This run uses the ASAP7 PDK with modified .lib files. The gates' delay, capacitance and power values were changed, so the results differ from those of the original ASAP7. The other PDK files (.lef, .gds, wire RC) are unchanged.

### config.mk
export PLATFORM = asap7
export DESIGN_NAME = rf_write_arbiter
export DESIGN_NICKNAME = d
export VERILOG_FILES = /design/src/rtl/rf_write_arbiter.sv
export SDC_FILE = /design/constraint.sdc
export NUM_CORES = 1
export LEC_CHECK = 0
export BUFFER_PORTS_ARGS = -buffer_cell BUFx2_ASAP7_75t_R
export CAP_MARGIN = 20
export CORE_UTILIZATION = 55
export CORNER = WC
export DETAILED_ROUTE_END_ITERATION = 7
export GPL_TIMING_DRIVEN = 0
export PLACE_DENSITY = 0.81
export SLEW_MARGIN = 40
export SYNTH_ARGS = -nofsm -noshare
export SYNTH_HDL_FRONTEND = slang
export SYNTH_SLANG_ARGS = --single-unit
export TNS_END_PERCENT = 1
export WC_NLDM_LIB_FILES = /design/modified/asap7sc7p5t_AO_RVT_SS_nldm_211120.lib /design/modified/asap7sc7p5t_INVBUF_RVT_SS_nldm_220122.lib /design/modified/asap7sc7p5t_OA_RVT_SS_nldm_211120.lib /design/modified/asap7sc7p5t_SIMPLE_RVT_SS_nldm_211120.lib /design/modified/asap7sc7p5t_SEQ_RVT_SS_nldm_220123.lib
### constraint.sdc
# times in ps, capacitances in fF
create_clock -name clk -period 480 [get_ports clk]
set_input_delay 120 -clock clk [delete_from_list [all_inputs] [get_ports clk]]
set_output_delay 120 -clock clk [all_outputs]
set_load 1 [all_outputs]
### src/rtl/rf_write_arbiter.sv
// Single register-file write port shared by WB (priority) and the MU,
// with a small MU result FIFO and a starvation guard that stalls WB.
module rf_write_arbiter #(
  parameter int DATA_W       = 32,
  parameter int ADDR_W       = 5,
  parameter int FIFO_DEPTH   = 2,
  parameter int STARVE_LIMIT = 4,
  localparam int CNT_W       = $clog2(FIFO_DEPTH) + 1
) (
  input  logic                 clk,
  input  logic                 rst_n,
  input  logic                 wb_valid,
  input  logic [ADDR_W-1:0]    wb_rd,
  input  logic [DATA_W-1:0]    wb_data,
  output logic                 stall_wb,
  input  logic                 mu_valid,
  output logic                 mu_ready,
  input  logic [ADDR_W-1:0]    mu_rd,
  input  logic [DATA_W-1:0]    mu_data,
  output logic                 rf_we,
  output logic [ADDR_W-1:0]    rf_waddr,
  output logic [DATA_W-1:0]    rf_wdata,
  output logic [2**ADDR_W-1:0] pend_mask,
  output logic [CNT_W-1:0]     fifo_count
);

  localparam int PTR_W = $clog2(FIFO_DEPTH);
  localparam int ST_W  = $clog2(STARVE_LIMIT + 1);

  typedef enum logic {NORMAL, FORCE} state_e;

  state_e              state_q, state_d;
  logic [ST_W-1:0]     starve_q, starve_d;
  logic [PTR_W-1:0]    wptr_q, wptr_d;
  logic [PTR_W-1:0]    rptr_q, rptr_d;
  logic [CNT_W-1:0]    count_q, count_d;
  logic [FIFO_DEPTH-1:0] vld_q, vld_d;
  logic [ADDR_W-1:0]   rdm_q [FIFO_DEPTH];
  logic [ADDR_W-1:0]   rdm_d [FIFO_DEPTH];
  logic [DATA_W-1:0]   dm_q  [FIFO_DEPTH];
  logic [DATA_W-1:0]   dm_d  [FIFO_DEPTH];
  logic                rf_we_q, rf_we_d;
  logic [ADDR_W-1:0]   rf_waddr_q, rf_waddr_d;
  logic [DATA_W-1:0]   rf_wdata_q, rf_wdata_d;

  logic empty, full, mu_live, wb_req;
  logic pop, push, bypass, wb_win;

  assign empty    = (count_q == '0);
  assign full     = (count_q == CNT_W'(FIFO_DEPTH));
  assign mu_ready = rst_n && !full;
  assign mu_live  = mu_valid && mu_ready && (mu_rd != '0);
  assign wb_req   = wb_valid && (wb_rd != '0);

  always_comb begin
    pop        = 1'b0;
    bypass     = 1'b0;
    wb_win     = 1'b0;
    rf_we_d    = 1'b0;
    rf_waddr_d = rf_waddr_q;
    rf_wdata_d = rf_wdata_q;
    if (state_q == FORCE) begin
      pop = 1'b1;
    end else if (wb_req) begin
      wb_win     = 1'b1;
      rf_we_d    = 1'b1;
      rf_waddr_d = wb_rd;
      rf_wdata_d = wb_data;
    end else if (!empty) begin
      pop = 1'b1;
    end else if (mu_live) begin
      bypass     = 1'b1;
      rf_we_d    = 1'b1;
      rf_waddr_d = mu_rd;
      rf_wdata_d = mu_data;
    end
    if (pop) begin
      rf_we_d    = 1'b1;
      rf_waddr_d = rdm_q[rptr_q];
      rf_wdata_d = dm_q[rptr_q];
    end
    push = mu_live && !bypass;
  end

  always_comb begin
    wptr_d  = wptr_q;
    rptr_d  = rptr_q;
    vld_d   = vld_q;
    rdm_d   = rdm_q;
    dm_d    = dm_q;
    count_d = count_q + CNT_W'(push) - CNT_W'(pop);
    if (pop) begin
      vld_d[rptr_q] = 1'b0;
      rptr_d        = rptr_q + PTR_W'(1);
    end
    // push and pop never share a slot: pop needs non-empty, push non-full
    if (push) begin
      vld_d[wptr_q] = 1'b1;
      rdm_d[wptr_q] = mu_rd;
      dm_d[wptr_q]  = mu_data;
      wptr_d        = wptr_q + PTR_W'(1);
    end
  end

  always_comb begin
    state_d  = state_q;
    starve_d = starve_q;
    if (state_q == FORCE) begin
      state_d  = NORMAL;
      starve_d = '0;
    end else begin
      if (pop || empty) starve_d = '0;
      else if (wb_win)  starve_d = starve_q + ST_W'(1);
      if (starve_d == ST_W'(STARVE_LIMIT)) state_d = FORCE;
    end
  end

  always_comb begin
    pend_mask = '0;
    for (int i = 0; i < FIFO_DEPTH; i++)
      if (vld_q[i]) pend_mask[rdm_q[i]] = 1'b1;
  end

  always_ff @(posedge clk or negedge rst_n) begin
    if (!rst_n) begin
      state_q    <= NORMAL;
      starve_q   <= '0;
      wptr_q     <= '0;
      rptr_q     <= '0;
      count_q    <= '0;
      vld_q      <= '0;
      rf_we_q    <= 1'b0;
      rf_waddr_q <= '0;
      rf_wdata_q <= '0;
      for (int i = 0; i < FIFO_DEPTH; i++) begin
        rdm_q[i] <= '0;
        dm_q[i]  <= '0;
      end
    end else begin
      state_q    <= state_d;
      starve_q   <= starve_d;
      wptr_q     <= wptr_d;
      rptr_q     <= rptr_d;
      count_q    <= count_d;
      vld_q      <= vld_d;
      rf_we_q    <= rf_we_d;
      rf_waddr_q <= rf_waddr_d;
      rf_wdata_q <= rf_wdata_d;
      rdm_q      <= rdm_d;
      dm_q       <= dm_d;
    end
  end

  assign stall_wb   = (state_q == FORCE);
  assign fifo_count = count_q;
  assign rf_we      = rf_we_q;
  assign rf_waddr   = rf_waddr_q;
  assign rf_wdata   = rf_wdata_q;

endmodule
### asap7_excerpts/config.mk
# From asap7/config.mk (excerpt)
# A value set with ?= is a default, which the design's own settings replace.
export DONT_USE_CELLS          = *x1p*_ASAP7* *xp*_ASAP7*
export DONT_USE_CELLS          += SDF* ICG*
export IO_PLACER_H             ?= M4
export IO_PLACER_V             ?= M5
export PLACE_DENSITY ?= 0.60
export MIN_ROUTING_LAYER       ?= M2
export MIN_CLK_ROUTING_LAYER   ?= M4
export MAX_ROUTING_LAYER       ?= M7
### asap7_excerpts/tech.lef
# From asap7/lef/asap7_tech_1x_201209.lef (excerpt)
LAYER M1
  TYPE ROUTING ;
  DIRECTION VERTICAL ;
  PITCH 0.036 ;
  WIDTH 0.018 ;
END M1
LAYER M2
  TYPE ROUTING ;
  DIRECTION HORIZONTAL ;
  WIDTH 0.018 ;
  PITCH 0.045 0.036 ;
END M2
LAYER M3
  TYPE ROUTING ;
  DIRECTION VERTICAL ;
  PITCH 0.036 ;
  WIDTH 0.018 ;
END M3
LAYER M4
  TYPE ROUTING ;
  DIRECTION HORIZONTAL ;
  PITCH 0.048 ;
  WIDTH 0.024 ;
END M4
LAYER M5
  TYPE ROUTING ;
  DIRECTION VERTICAL ;
  PITCH 0.048 ;
  WIDTH 0.024 ;
END M5
LAYER M6
  TYPE ROUTING ;
  DIRECTION HORIZONTAL ;
  PITCH 0.064 ;
  WIDTH 0.032 ;
END M6
LAYER M7
  TYPE ROUTING ;
  DIRECTION VERTICAL ;
  PITCH 0.064 ;
  WIDTH 0.032 ;
  TYPE ROUTING ;
  DIRECTION VERTICAL ;
END M7
# From asap7/lef/asap7sc7p5t_28_R_1x_220121a.lef (excerpt)
SITE asap7sc7p5t
  CLASS CORE ;
  SIZE 0.054 BY 0.270 ;
END asap7sc7p5t
### asap7_excerpts/setRC.tcl
# From asap7/setRC.tcl (excerpt)
# Resistance in kohm and capacitance in fF, per um of wire. Final timing uses extracted values instead.
set_layer_rc -layer M2 -resistance 4.62311E-02 -capacitance 1.84542E-01
set_layer_rc -layer M3 -resistance 3.63251E-02 -capacitance 1.53955E-01
set_layer_rc -layer M4 -resistance 2.03083E-02 -capacitance 1.89434E-01
set_layer_rc -layer M5 -resistance 1.93005E-02 -capacitance 1.71593E-01
set_layer_rc -layer M6 -resistance 1.18619E-02 -capacitance 1.76146E-01
set_layer_rc -layer M7 -resistance 1.25311E-02 -capacitance 1.47030E-01
set_wire_rc -signal -resistance 3.23151E-02 -capacitance 1.73323E-01
set_wire_rc -clock -resistance 5.13971E-02 -capacitance 1.44549E-01
### asap7_excerpts/modified/cells.lib
/* Modified .lib (not the original ASAP7 values) */
/* An excerpt, not the whole library; the values are the modified ones that the flow read. It holds,
   for a selection of cell families, the type with the most total area after synthesis (run 1). Some
   cells of the worst setup path after synthesis (run 1) are included. Some of that path's arcs have
   their delay table, with only the index points near the path's slews and loads. Where several
   tables fit an arc's edges, the slowest sets its delay; tables that set no delay on this path are
   left out. The other tables are samples, cut to their first index points. All files have the units
   and conditions of the first. Everything else is left out. */
/* /design/modified/asap7sc7p5t_AO_RVT_SS_nldm_211120.lib (modified) */
library (asap7sc7p5t_AO_RVT_SS_nldm_211120) {
  delay_model : table_lookup;
  capacitive_load_unit (1,ff);
  leakage_power_unit : "1pW";
  time_unit : "1ps";
  voltage_unit : "1V";
  nom_voltage : 0.63;
  lu_table_template (delay_template_7x7_x1) {
    variable_1 : input_net_transition;
    variable_2 : total_output_net_capacitance;
  }
  power_lut_template (power_template_7x7_x1) {
    variable_1 : input_transition_time;
    variable_2 : total_output_net_capacitance;
  }
  cell (AO21x1_ASAP7_75t_R) {
    area : 0.08748;
    leakage_power () {
      value : 2552.91;
    }
    pin (Y) {
      direction : output;
      function : "(A1 * A2) + (B)";
      timing () {
        related_pin : "A1";
        timing_sense : positive_unate;
        timing_type : combinational;
        cell_rise (delay_template_7x7_x1) {
          index_1 ("20, 40, 80");
          index_2 ("0.72, 1.44, 2.88");
          values ( \
            "27.9315, 33.0685, 42.5912", \
            "32.2418, 37.4432, 47.0106", \
            "38.6396, 43.9092, 53.6257" \
          );
        }
      }
      internal_power () {
        related_pin : "B";
        when : "(!A1 * !A2)";
        rise_power (power_template_7x7_x1) {
          index_1 ("5, 10, 20");
          index_2 ("0.72, 1.44");
          values ( \
            "0.113943, 0.117681", \
            "0.110642, 0.114525", \
            "0.104574, 0.108009" \
          );
        }
      }
    }
    pin (A1) {
      direction : input;
      capacitance : 0.550521;
      rise_capacitance : 0.550521;
      fall_capacitance : 0.542554;
    }
    pin (A2) {
      direction : input;
      capacitance : 0.56523;
      rise_capacitance : 0.564975;
      fall_capacitance : 0.56523;
    }
    pin (B) {
      direction : input;
      capacitance : 0.566181;
      rise_capacitance : 0.562115;
      fall_capacitance : 0.566181;
    }
  }
  cell (AO221x1_ASAP7_75t_R) {
    area : 0.1458;
    pin (Y) {
      direction : output;
      function : "(A1 * A2) + (B1 * B2) + (C)";
      timing () {
        related_pin : "A1";
        timing_sense : positive_unate;
        timing_type : combinational;
        when : "(A2 * !B1 * !B2 * !C)";
        cell_rise (delay_template_7x7_x1) {
          index_1 ("10, 20, 40");
          index_2 ("0.72, 1.44, 2.88");
          values ( \
            "38.5989, 44.4377, 54.5937", \
            "41.7739, 47.6049, 57.7497", \
            "48.7751, 54.526, 64.6531" \
          );
        }
      }
    }
    pin (A1) {
      direction : input;
      capacitance : 0.467756;
      rise_capacitance : 0.464721;
      fall_capacitance : 0.467756;
    }
    pin (A2) {
      direction : input;
      capacitance : 0.432995;
      rise_capacitance : 0.432022;
      fall_capacitance : 0.432995;
    }
    pin (B1) {
      direction : input;
      capacitance : 0.517512;
      rise_capacitance : 0.517393;
      fall_capacitance : 0.517512;
    }
    pin (B2) {
      direction : input;
      capacitance : 0.482635;
      rise_capacitance : 0.482635;
      fall_capacitance : 0.478258;
    }
    pin (C) {
      direction : input;
      capacitance : 0.479248;
      rise_capacitance : 0.474764;
      fall_capacitance : 0.479248;
    }
  }
}
/* /design/modified/asap7sc7p5t_INVBUF_RVT_SS_nldm_220122.lib (modified) */
library (asap7sc7p5t_INVBUF_RVT_SS_nldm_211120) {
  lu_table_template (delay_template_7x7_x1) {
    variable_1 : input_net_transition;
    variable_2 : total_output_net_capacitance;
  }
  cell (BUFx2_ASAP7_75t_R) {
    area : 0.0729;
    leakage_power () {
      value : 1678.45;
    }
    pin (Y) {
      direction : output;
      function : "A";
    }
    pin (A) {
      direction : input;
      capacitance : 0.38494;
      rise_capacitance : 0.38494;
      fall_capacitance : 0.384845;
    }
  }
  cell (BUFx3_ASAP7_75t_R) {
    area : 0.08748;
    pin (Y) {
      direction : output;
      function : "A";
      timing () {
        related_pin : "A";
        timing_sense : positive_unate;
        timing_type : combinational;
        cell_rise (delay_template_7x7_x1) {
          index_1 ("40, 80");
          index_2 ("2.88, 5.76, 11.52");
          values ( \
            "31.2292, 36.7609, 47.2518", \
            "39.4111, 45.0889, 55.66" \
          );
        }
      }
    }
    pin (A) {
      direction : input;
      capacitance : 0.446657;
      rise_capacitance : 0.446619;
      fall_capacitance : 0.446657;
    }
  }
  cell (INVx1_ASAP7_75t_R) {
    area : 0.04374;
    leakage_power () {
      value : 876.876;
    }
    pin (Y) {
      direction : output;
      function : "!A";
      timing () {
        related_pin : "A";
        timing_sense : negative_unate;
        timing_type : combinational;
        cell_rise (delay_template_7x7_x1) {
          index_1 ("5, 10, 20");
          index_2 ("0.72, 1.44, 2.88");
          values ( \
            "8.2469, 12.1373, 19.8193", \
            "9.71556, 13.6328, 21.3236", \
            "12.6243, 16.6239, 24.3319" \
          );
        }
      }
    }
    pin (A) {
      direction : input;
      capacitance : 0.54404;
      rise_capacitance : 0.54404;
      fall_capacitance : 0.543425;
    }
  }
}
/* /design/modified/asap7sc7p5t_OA_RVT_SS_nldm_211120.lib (modified) */
library (asap7sc7p5t_OA_RVT_SS_nldm_211120) {
  lu_table_template (delay_template_7x7_x1) {
    variable_1 : input_net_transition;
    variable_2 : total_output_net_capacitance;
  }
  cell (OA21x2_ASAP7_75t_R) {
    area : 0.10206;
    leakage_power () {
      value : 2370.9;
    }
    pin (Y) {
      direction : output;
      function : "(A1 * B) + (A2 * B)";
      timing () {
        related_pin : "B";
        timing_sense : positive_unate;
        timing_type : combinational;
        when : "(A1 * !A2)";
        cell_rise (delay_template_7x7_x1) {
          index_1 ("10, 20");
          index_2 ("1.44, 2.88, 5.76");
          values ( \
            "19.9686, 23.496, 29.6758", \
            "21.4952, 25.0294, 31.211" \
          );
        }
      }
    }
    pin (A1) {
      direction : input;
      capacitance : 0.564306;
      rise_capacitance : 0.559164;
      fall_capacitance : 0.564306;
    }
    pin (A2) {
      direction : input;
      capacitance : 0.597216;
      rise_capacitance : 0.597216;
      fall_capacitance : 0.59636;
    }
    pin (B) {
      direction : input;
      capacitance : 0.584769;
      rise_capacitance : 0.584769;
      fall_capacitance : 0.578102;
    }
  }
}
/* /design/modified/asap7sc7p5t_SIMPLE_RVT_SS_nldm_211120.lib (modified) */
library (asap7sc7p5t_SIMPLE_RVT_SS_nldm_211120) {
  lu_table_template (delay_template_7x7_x1) {
    variable_1 : input_net_transition;
    variable_2 : total_output_net_capacitance;
  }
  power_lut_template (power_template_7x7_x1) {
    variable_1 : input_transition_time;
    variable_2 : total_output_net_capacitance;
  }
  cell (AND3x1_ASAP7_75t_R) {
    area : 0.08748;
    leakage_power () {
      value : 1507.8;
    }
    pin (Y) {
      direction : output;
      function : "(A * B * C)";
      timing () {
        related_pin : "A";
        timing_sense : positive_unate;
        timing_type : combinational;
        cell_rise (delay_template_7x7_x1) {
          index_1 ("5, 10, 20");
          index_2 ("0.72, 1.44");
          values ( \
            "24.5959, 29.0702", \
            "25.5243, 29.9723", \
            "27.6524, 32.1135" \
          );
        }
      }
    }
    pin (A) {
      direction : input;
      capacitance : 0.482828;
      rise_capacitance : 0.4814;
      fall_capacitance : 0.482828;
    }
    pin (B) {
      direction : input;
      capacitance : 0.449797;
      rise_capacitance : 0.449797;
      fall_capacitance : 0.441746;
    }
    pin (C) {
      direction : input;
      capacitance : 0.449102;
      rise_capacitance : 0.449102;
      fall_capacitance : 0.439495;
    }
  }
  cell (NAND2x1_ASAP7_75t_R) {
    area : 0.08748;
    leakage_power () {
      value : 1315.67;
    }
    pin (Y) {
      direction : output;
      function : "(!A) + (!B)";
      timing () {
        related_pin : "B";
        timing_sense : negative_unate;
        timing_type : combinational;
        cell_rise (delay_template_7x7_x1) {
          index_1 ("40, 80, 160");
          index_2 ("2.88, 5.76");
          values ( \
            "27.0635, 39.9015", \
            "36.3116, 50.2212", \
            "49.358, 68.437" \
          );
        }
      }
      internal_power () {
        related_pin : "B";
        rise_power (power_template_7x7_x1) {
          index_1 ("5, 10");
          index_2 ("0.72, 1.44");
          values ( \
            "0.246186, 0.253886", \
            "0.236075, 0.245717" \
          );
        }
      }
    }
    pin (A) {
      direction : input;
      capacitance : 0.702923;
      rise_capacitance : 0.702923;
      fall_capacitance : 0.678239;
    }
    pin (B) {
      direction : input;
      capacitance : 0.702577;
      rise_capacitance : 0.702508;
      fall_capacitance : 0.702577;
    }
  }
  cell (NOR2x1_ASAP7_75t_R) {
    area : 0.08748;
    leakage_power () {
      value : 1595.99;
    }
    pin (Y) {
      direction : output;
      function : "(!A * !B)";
      timing () {
        related_pin : "A";
        timing_sense : negative_unate;
        timing_type : combinational;
        cell_rise (delay_template_7x7_x1) {
          index_1 ("5, 10");
          index_2 ("0.72, 1.44, 2.88");
          values ( \
            "11.5741, 15.4337, 23.0686", \
            "12.9287, 16.817, 24.4833" \
          );
        }
      }
    }
    pin (A) {
      direction : input;
      capacitance : 0.874391;
      rise_capacitance : 0.849176;
      fall_capacitance : 0.874391;
    }
    pin (B) {
      direction : input;
      capacitance : 0.888758;
      rise_capacitance : 0.888758;
      fall_capacitance : 0.887156;
    }
  }
  cell (OR5x1_ASAP7_75t_R) {
    area : 0.11664;
    leakage_power () {
      value : 838.041;
    }
    pin (Y) {
      direction : output;
      function : "(A) + (B) + (C) + (D) + (E)";
      timing () {
        related_pin : "E";
        timing_sense : positive_unate;
        timing_type : combinational;
        cell_fall (delay_template_7x7_x1) {
          index_1 ("5, 10, 20");
          index_2 ("0.72, 1.44, 2.88, 5.76");
          values ( \
            "67.1072, 73.8436, 84.4782, 101.605", \
            "68.2119, 74.9511, 85.5902, 102.734", \
            "70.0277, 76.755, 87.3724, 104.54" \
          );
        }
      }
    }
    pin (A) {
      direction : input;
      capacitance : 0.555517;
      rise_capacitance : 0.555517;
      fall_capacitance : 0.553122;
    }
    pin (B) {
      direction : input;
      capacitance : 0.49995;
      rise_capacitance : 0.492778;
      fall_capacitance : 0.49995;
    }
    pin (C) {
      direction : input;
      capacitance : 0.498173;
      rise_capacitance : 0.488837;
      fall_capacitance : 0.498173;
    }
    pin (D) {
      direction : input;
      capacitance : 0.499645;
      rise_capacitance : 0.488649;
      fall_capacitance : 0.499645;
    }
    pin (E) {
      direction : input;
      capacitance : 0.54242;
      rise_capacitance : 0.530287;
      fall_capacitance : 0.54242;
    }
  }
  cell (TIEHIx1_ASAP7_75t_R) {
    area : 0.04374;
    leakage_power () {
      value : 0.993098;
    }
    pin (H) {
      direction : output;
      function : "1";
    }
  }
  cell (XNOR2x2_ASAP7_75t_R) {
    area : 0.16038;
    leakage_power () {
      value : 3083.16;
    }
    pin (Y) {
      direction : output;
      function : "(A * B) + (!A * !B)";
      timing () {
        related_pin : "A";
        timing_sense : positive_unate;
        timing_type : combinational;
        when : "B";
        cell_rise (delay_template_7x7_x1) {
          index_1 ("5, 10, 20");
          index_2 ("1.44, 2.88, 5.76");
          values ( \
            "20.6246, 24.4308, 31.0074", \
            "21.4805, 25.2881, 31.8653", \
            "23.1675, 26.9681, 33.5474" \
          );
        }
      }
    }
    pin (A) {
      direction : input;
      capacitance : 1.01948;
      rise_capacitance : 1.01856;
      fall_capacitance : 1.01948;
    }
    pin (B) {
      direction : input;
      capacitance : 0.970434;
      rise_capacitance : 0.970434;
      fall_capacitance : 0.874222;
    }
  }
}
/* /design/modified/asap7sc7p5t_SEQ_RVT_SS_nldm_220123.lib (modified) */
library (asap7sc7p5t_SEQ_RVT_SS_nldm_220123) {
  lu_table_template (delay_template_7x7) {
    variable_1 : input_net_transition;
    variable_2 : total_output_net_capacitance;
  }
  power_lut_template (passive_power_template_7x1) {
    variable_1 : input_transition_time;
  }
  cell (DFFASRHQNx1_ASAP7_75t_R) {
    area : 0.37908;
    leakage_power () {
      value : 4404.83;
    }
    pin (QN) {
      direction : output;
      function : "IQN";
      timing () {
        related_pin : "CLK";
        timing_sense : non_unate;
        timing_type : rising_edge;
        cell_rise (delay_template_7x7) {
          index_1 ("5, 10");
          index_2 ("0.72, 1.44, 2.88");
          values ( \
            "61.083, 67.6689, 78.5898", \
            "62.575, 69.1729, 80.0905" \
          );
        }
      }
    }
    pin (CLK) {
      direction : input;
      capacitance : 0.377564;
      rise_capacitance : 0.377564;
      fall_capacitance : 0.377055;
      internal_power () {
        when : "(!D * !RESETN * !SETN * !QN)";
        rise_power (passive_power_template_7x1) {
          index_1 ("5, 10, 20");
          values ( \
            "0.235617, 0.233873, 0.231109" \
          );
        }
      }
    }
    pin (D) {
      direction : input;
      capacitance : 0.459196;
      rise_capacitance : 0.459196;
      fall_capacitance : 0.453873;
    }
    pin (RESETN) {
      direction : input;
      capacitance : 0.612502;
      rise_capacitance : 0.612502;
      fall_capacitance : 0.609927;
    }
    pin (SETN) {
      direction : input;
      capacitance : 0.892977;
      rise_capacitance : 0.892977;
      fall_capacitance : 0.892533;
    }
    ff (IQN,IQNN) {
      clear : "!SETN";
      clocked_on : "CLK";
      next_state : "!D";
      preset : "!RESETN";
    }
  }
}
# results with the modified .lib
# The excerpt's cells in the synthesized netlist (run 1)
synth_cells_by_type:
  columns: ["lib_cell", "count", "total_area_um2"]
  rows:
  - ["DFFASRHQNx1", 122, 46.248]
  - ["NAND2x1", 79, 6.911]
  - ["AO21x1", 75, 6.561]
  - ["OA21x2", 49, 5.001]
  - ["AND3x1", 54, 4.724]
  - ["INVx1", 91, 3.980]
  - ["BUFx2", 48, 3.499]
  - ["NOR2x1", 39, 3.412]
  - ["AO221x1", 7, 1.021]
  - ["XNOR2x2", 4, 0.642]
  - ["BUFx3", 7, 0.612]
  - ["OR5x1", 2, 0.233]
  - ["TIEHIx1", 1, 0.044]
  - ["other types (17)", 124, 16.198]
  - ["total", 702, 99.086]

# Worst setup path after synthesis (run 1), arc by arc
# OpenSTA, ideal clock, no wires.
synth_launch:
  path_type: "in2reg"
  input_arrival_ps: 120.0
synth_arcs:
  columns: ["lib_cell", "pins", "edge_in_out", "in_slew_ps", "load_fF", "cell_delay_ps", "out_arrival_ps"]
  rows:
  - ["OR5x1", "E -> Y", "fall -> fall", 0.0, 2.64, 81.6, 201.6]
  - ["NAND2x1", "B -> Y", "fall -> rise", 44.2, 4.40, 34.9, 236.5]
  - ["AO21x1", "A1 -> Y", "rise -> rise", 51.1, 2.40, 45.7, 282.2]
  - ["BUFx3", "A -> Y", "rise -> rise", 40.5, 5.52, 36.4, 318.6]
  - ["AO221x1", "A1 -> Y", "rise -> rise", 27.1, 0.58, 43.2, 361.8]
  - ["OA21x2", "B -> Y", "rise -> rise", 19.5, 0.46, 19.0, 380.8]
synth_capture:
  arrival_ps: 380.8
  t_required_ps: 453.8
  setup_slack_ps: 73.0

# results with the modified .lib
==> impl_metrics.json, run 1 <==
{
  "gp_congestion": 0.579,
  "max_freq_mhz": 2230,
  "synth-main-ff-cell": "DFFASRHQNx1",
  "grt.overflow.total": 0,
  "final_util_pct": 69.7,
  "vias": 7865,
  "async_reset_ff_share_pct": 100,
  "synth_cell_type_count": 30,
  "cts_buffers": 17,
  "p_int_mw": 0.970,
  "hold_path_class": "input pin to asynchronous set/reset pin",
  "tightest_slew_ps": 98.9,
  "maxCapViolCount": 0,
  "synth_area_leaders": "DFFASRHQNx1, NAND2x1, AO21x1",
  "num-nets-final": 1072,
  "post_drt_wl_per_cell_um": 2.15,
  "grt_start_max_net_pins": 56,
  "seq_power_share_pct": 37.2,
  "postCtsHoldBufs": 0,
  "drive_above_1_share_pct": 36.2,
  "yosysMostFrequentCell": "DFFASRHQNx1",
  "hpwl_mm": 1.76,
  "synth_comb_area_leader": "compound AO/OA/AOI/OAI gates",
  "start_kind": "register",
  "core_sq_um": 177,
  "synth_top_area_share_pct": 46.7,
  "insertedDiodeCount": 0,
  "synthAdderAreaFrac_pct": 0,
  "start_util_pct": 55.9,
  "ioPinCount": 152,
  "grt_pass1_wl_mm": 3.66,
  "layout_setup_ws_ps": 32.4,
  "drt_pre_antenna_iters": 4,
  "p_sw_share_pct": 30.7,
  "path_class": "register to primary output",
  "syn_area_per_cell_sq_um": 0.141,
  "ctsResizeCount": 0,
  "min_period_ps": 448,
  "p_clk_share_pct": 15.1,
  "rsz0062_at_grt": "no",
  "required_ps": 360,
  "fin_skew_ps": 5.70,
  "drc_errors": 0,
  "portBuffers": 150,
  "die-area_sq_um": 238,
  "path_clk_slew_ps": 15,
  "synthTopCellsByCount": "DFFASRHQNx1, INVx1, NAND2x1",
  "cp_data_arrival_time_ps": 328,
  "via_per_inst": 7.12,
  "area_delta_synth_final_pct": 24.6,
  "slew_violations": 0,
  "clockRootBuffer": "BUFx4",
  "ys_seq_elements": 122,
  "initialDrtViolationCount": 210,
  "syn_inst": 702,
  "relSlewSlack_pct": 69.1,
  "synth-simple-area-share_pct": 17.0,
  "post-cts-setup-buffer-count": 0,
  "synth_compound_area_share_pct": 26.9,
  "preCtsSetupSlack_ps": -6.60,
  "synth_xor_area_share_pct": 0.809,
  "layout_worst_path_cycle_share_pct": 93.3,
  "grt_pass1_vias": 7098,
  "wirelength_mm": 2.38,
  "p_comb_share_pct": 47.7,
  "ys_seq_area_share_pct": 46.7,
  "cts_tree": "built",
  "power_switching_mw": 0.430,
  "die_y_um": 15.4,
  "end_kind": "primary output",
  "die_x_um": 15.4,
  "hold_viol_final": 0,
  "setup_viol": 0,
  "ir_worst_vdd_uv": 3880,
  "yosys_warnings": 1,
  "clk_latency_ps": 91,
  "cp_max_fo": 8,
  "power_density_mw_per_mm2": 11400,
  "core.rowCount": 49,
  "grtUsageTotal_pct": 12.1,
  "clockBufferDepth": 2,
  "power.leakage_nw": 1270,
  "netlist_area_sq_um": 99.1,
  "status": "complete, no violations",
  "yosys.area.top_type": "DFFASRHQNx1",
  "cts_sinks": 122,
  "htree_levels": 4,
  "ant_nets": 0,
  "nFillCells": 967
}
-- cell usage in the layout, fill, tap and decap left out --
cell type,synthesis,routed
BUFx2,48,202
DFFASRHQNx1,122,122
TIEHIx1,1,122
INVx1,91,91
NAND2x1,79,79
AO21x1,75,75
AND3x1,54,54
OA21x2,49,49
NOR2x1,39,39
AO22x1,33,33
OA211x2,33,33
AO221x2,30,30
BUFx10,0,16
BUFx3,7,7
AO221x1,7,7
AND4x1,5,5
BUFx4f,3,5
AO32x1,5,5
INVx2,0,5
XNOR2x2,4,4
AND2x2,3,3
OR3x1,2,2
OR5x1,2,2
INVx3,1,2
OR4x1,2,2
INVx4,0,2
BUFx16f,0,2
AO211x2,1,1
NAND3x1,1,1
XOR2x2,1,1
AOI21x1,1,1
AND5x1,1,1
AND2x4,1,1
OAI21x1,1,1
BUFx4,0,1
BUFx8,0,1
-- final cells by class --
type / count / area, sq um / area share (%)
buffer: 58 / 4.46 / 3.61
clock inverter: 8 / 0.539 / 0.437
timing repair buffer: 152 / 11.7 / 9.46
sequential: 122 / 46.2 / 37.5
inverter: 92 / 4.05 / 3.28
multi-input combinational: 429 / 44.3 / 35.9
tap: 98 / 2.86 / 2.32
tie: 122 / 5.34 / 4.32
clock buffer: 24 / 3.97 / 3.21
-- state kept, by name, summed over array words and instances (netlist names), 2 cells and up --
register / flops
rf_wdata: 32
rdm_q: 10
rf_waddr: 5
vld_q: 2
fifo_count: 2
dm_q: 64
starve_q: 3
-- power by group through the flow --
stage / sequential, mW / clock [mW] / combinational (mW)
after floorplan: 0.517 / 0 / 0.536
final: 0.522 / 0.211 / 0.669
after global routing: 0.528 / 0.220 / 0.698
after global placement: 0.524 / 0 / 0.657
after detailed placement: 0.525 / 0 / 0.663
after CTS: 0.522 / 0.212 / 0.667
-- critical path, stage by stage (launching register included) --
cell         delay [ps]
DFFASRHQNx1          85
INVx1                26
AND3x1               29
BUFx2                33
AO22x1               39
BUFx2                24
-- cell families after synthesis --
group	count (synthesis)
compound gates	235
xor+xnor	5
buf+inv	150
flops	122
other cells	1
simple gates	189
-- routing by layer --
metal | wire length [um] | share of wire (%) | GRT usage, % | vias up
M1 | - | - | - | 2894
M2 | 804 | 34 | 28.4 | 4192
M3 | 1160 | 49 | 23.2 | 675
M4 | 319 | 13 | 3.62 | 104
M5 | 96 | 4.0 | 4.22 | 0
M6 | 0 | 0 | 0 | 0
M7 | 0 | 0 | 0 | -
-- final timing paths --
check	start	to	slack, ps	depth (start not counted)
setup / recovery	rdm_q[1]	pend_mask[2]	32	5
hold / removal	rst_n	rf_wdata[0]	36	1
setup reg to reg	fifo_count[1]	dm_q[28]	108	8
hold reg to reg	dm_q[16]	dm_q[16]	73	2
max in group asynchronous	rst_n	dm_q[6]	332	3
min in group clk	mu_data[11]	dm_q[11]	54	2
-- stage by stage --
step | instance area (sq um) | instances | hold WS, ps | TNS (ps) | power [mW]
final | 123 | 1105 | 35.9 | 0 | 1.40
after global placement | 118 | 1071 | 71.9 | -23221 | 1.18
after floorplan | 104 | 823 | 70.2 | 0 | 1.05
after global routing | 123 | 1105 | 30.4 | 0 | 1.45
after detailed placement | 119 | 1073 | 72.6 | -68.9 | 1.19
after CTS | 123 | 1105 | 36.2 | 0 | 1.40
Power figures use the tool's default switching activity.
==> run 2: changes to the inputs <==
--- a/config.mk
+++ b/config.mk
@@ -6,12 +6,14 @@
 export NUM_CORES = 1
 export LEC_CHECK = 0
 export BUFFER_PORTS_ARGS = -buffer_cell BUFx2_ASAP7_75t_R
-export CAP_MARGIN = 20
+export CAP_MARGIN = 30
+export CORE_ASPECT_RATIO = 0.6
 export CORE_UTILIZATION = 55
 export CORNER = WC
 export DETAILED_ROUTE_END_ITERATION = 7
 export GPL_TIMING_DRIVEN = 0
 export PLACE_DENSITY = 0.81
+export REMOVE_ABC_BUFFERS = 1
 export SLEW_MARGIN = 40
 export SYNTH_ARGS = -nofsm -noshare
 export SYNTH_HDL_FRONTEND = slang
# results with the modified .lib
==> run 2 against run 1 <==
Total power rose by 0.74%. Global-route usage fell by 0.25 points. Cell count fell by 4.0%. Critical endpoint is now dm_q[47]. Largest power group unchanged.
==> impl_metrics.json, run 2 (synthesis gave the netlist of run 1 again) <==
{
  "max_freq_mhz": 2140,
  "mostFrequentLayoutCell": "BUFx2",
  "clockRootBuffer": "BUFx4",
  "tightest_slew_ps": 182,
  "setup_viol": 0,
  "path_cells": "BUFx2 -> OR5x1 -> AO21x1 -> AND4x1 -> BUFx6f -> BUFx6f -> BUFx6f -> BUFx6f -> BUFx6f -> BUFx6f -> NOR2x1 -> AO21x1",
  "rsz0062_at_grt": "no",
  "worstSetupStartpoint": "wb_rd[4]",
  "ir_worst_vdd_uv": 3370,
  "setup_tns_ps": 0,
  "portBuffers": 151,
  "layout_common_cells": "BUFx2, DFFASRHQNx1, TIEHIx1",
  "die-area_sq_um": 240,
  "gp_congestion": 0.577,
  "drc_errors": 0,
  "wirelength_mm": 2.29,
  "regMostFlops": "dm_q",
  "postCtsHoldBufs": 0,
  "timing.hold.ws_ps": 31.7,
  "num-nets-final": 1050,
  "area_delta_synth_final_pct": 24.7,
  "clockBufferDepth": 2,
  "worst_r2r_path_depth": 11,
  "drt_pre_antenna_iters": 4,
  "ctsResizeCount": 0,
  "layout_setup_ws_ps": 12.4,
  "die_x_um": 19.3,
  "vias": 7912,
  "reg2reg_slack_ps": 15,
  "path_clk_slew_ps": 17,
  "hpwl_mm": 1.65,
  "grt_pass1_wl_mm": 3.57,
  "cp_common_cell": "BUFx6f",
  "slew_violations": 0,
  "power_density_mw_per_mm2": 11400,
  "fin_skew_ps": 5.75,
  "layout_worst_path_cycle_share_pct": 97.4,
  "power.leakage_nw": 1330,
  "hold_viol_final": 0,
  "preCtsSetupSlack_ps": -86.9,
  "path_class": "input pin to register",
  "relSlewSlack_pct": 43.2,
  "htree_levels": 4,
  "cts_buffers": 17,
  "status": "complete, no violations",
  "drive_above_1_share_pct": 35.0,
  "cts_tree": "built",
  "cp_data_arrival_time_ps": 524,
  "initialDrtViolationCount": 248,
  "die_y_um": 12.4,
  "min_period_ps": 468,
  "ant_nets": 0,
  "ioPinCount": 152,
  "grtUsageTotal_pct": 11.8,
  "hold_path_class": "input pin to asynchronous set/reset pin",
  "grt_pass1_vias": 7068,
  "end_kind": "register",
  "grt_start_max_net_pins": 57,
  "insertedDiodeCount": 0,
  "post_drt_wl_per_cell_um": 2.16,
  "required_ps": 536,
  "cpPeakStageDelay_ps": 91,
  "core_sq_um": 177,
  "grt.overflow.total": 0,
  "start_util_pct": 55.9,
  "slowest_stage": "OR5x1",
  "nFillCells": 946,
  "largest_register_ffs": 64,
  "clk_latency_ps": 88,
  "core.rowCount": 38,
  "via_per_inst": 7.46,
  "r2r_start": "fifo_count[0]",
  "start_kind": "input pin",
  "total_power_mw": 1.41,
  "cp_max_fo": 8,
  "r2r_end": "dm_q[47]",
  "cts_sinks": 122,
  "maxCapViolCount": 0
}
[run 2: cell count changes in the layout (fill, tap and decap cells not counted)]
cell     change
AO21x2       +1
BUFx6f      +23
INVx1        -1
AO21x1       -1
BUFx4f       +3
INVx3        +2
INVx2        -2
BUFx3        -3
BUFx16f      +2
INVx4        +4
BUFx2       -50
[run 2: area by class of cell]
class | count | area, sq um | share of cell area, %
timing repair buffer | 188 | 16.8 | 13.6
tap | 76 | 2.22 | 1.79
clock buffer | 21 | 3.75 | 3.03
sequential | 122 | 46.2 | 37.4
inverter | 92 | 4.10 | 3.32
multi-input combinational | 429 | 44.3 | 35.8
clock inverter | 11 | 0.831 | 0.673
tie | 122 | 5.34 | 4.32
[run 2: critical path: cells and delay by family]
family / cells / cell delay (ps)
buffers and inverters: 7 / 187
and+or+nand+nor: 3 / 146
AOI/OAI and AO/OA: 2 / 64
[run 2: per-stage QoR]
step                      cells  area (sq um)  utilization [%]
after floorplan             765          99.9                -
after global placement      992           113             63.8
after detailed placement   1025           118             66.8
after CTS                  1061           124             69.7
after global routing       1061           124             69.7
final                      1061           124             69.7
[run 2: timing repair]
item | 4_1_cts | 5_1_grt
gates cloned | 0 | 0
setup endpoints to repair | 14 | 8
pin swaps | 2 | 2
setup buffers | 5 | 1
[run 2: routing by layer]
metal	share of wire, %	wire length (um)	track usage, %
M2	37	837	29.8
M3	44	997	21.3
M4	16	368	4.46
M5	3.8	87	3.15
M6	0	0	0
M7	0	0	0
[run 2: worst max-delay path by stage]
stage                to  slack (ps)  cells past startpoint
2_1_floorplan    wptr_q        -185                      4
3_3_place_gp    dm_q[3]        -487                      6
3_5_place_dp   dm_q[16]         -87                     12
4_1_cts        dm_q[16]          13                     11
5_1_grt        dm_q[47]           3                     12
6_report       dm_q[47]          12                     12
[run 2: where the power goes]
part | switching (mW) | total [mW] | leakage, nW | internal [mW]
registers | 0.0797 | 0.540 | 336 | 0.460
logic | 0.266 | 0.657 | 909 | 0.390
clock network | 0.0870 | 0.215 | 82.3 | 0.128
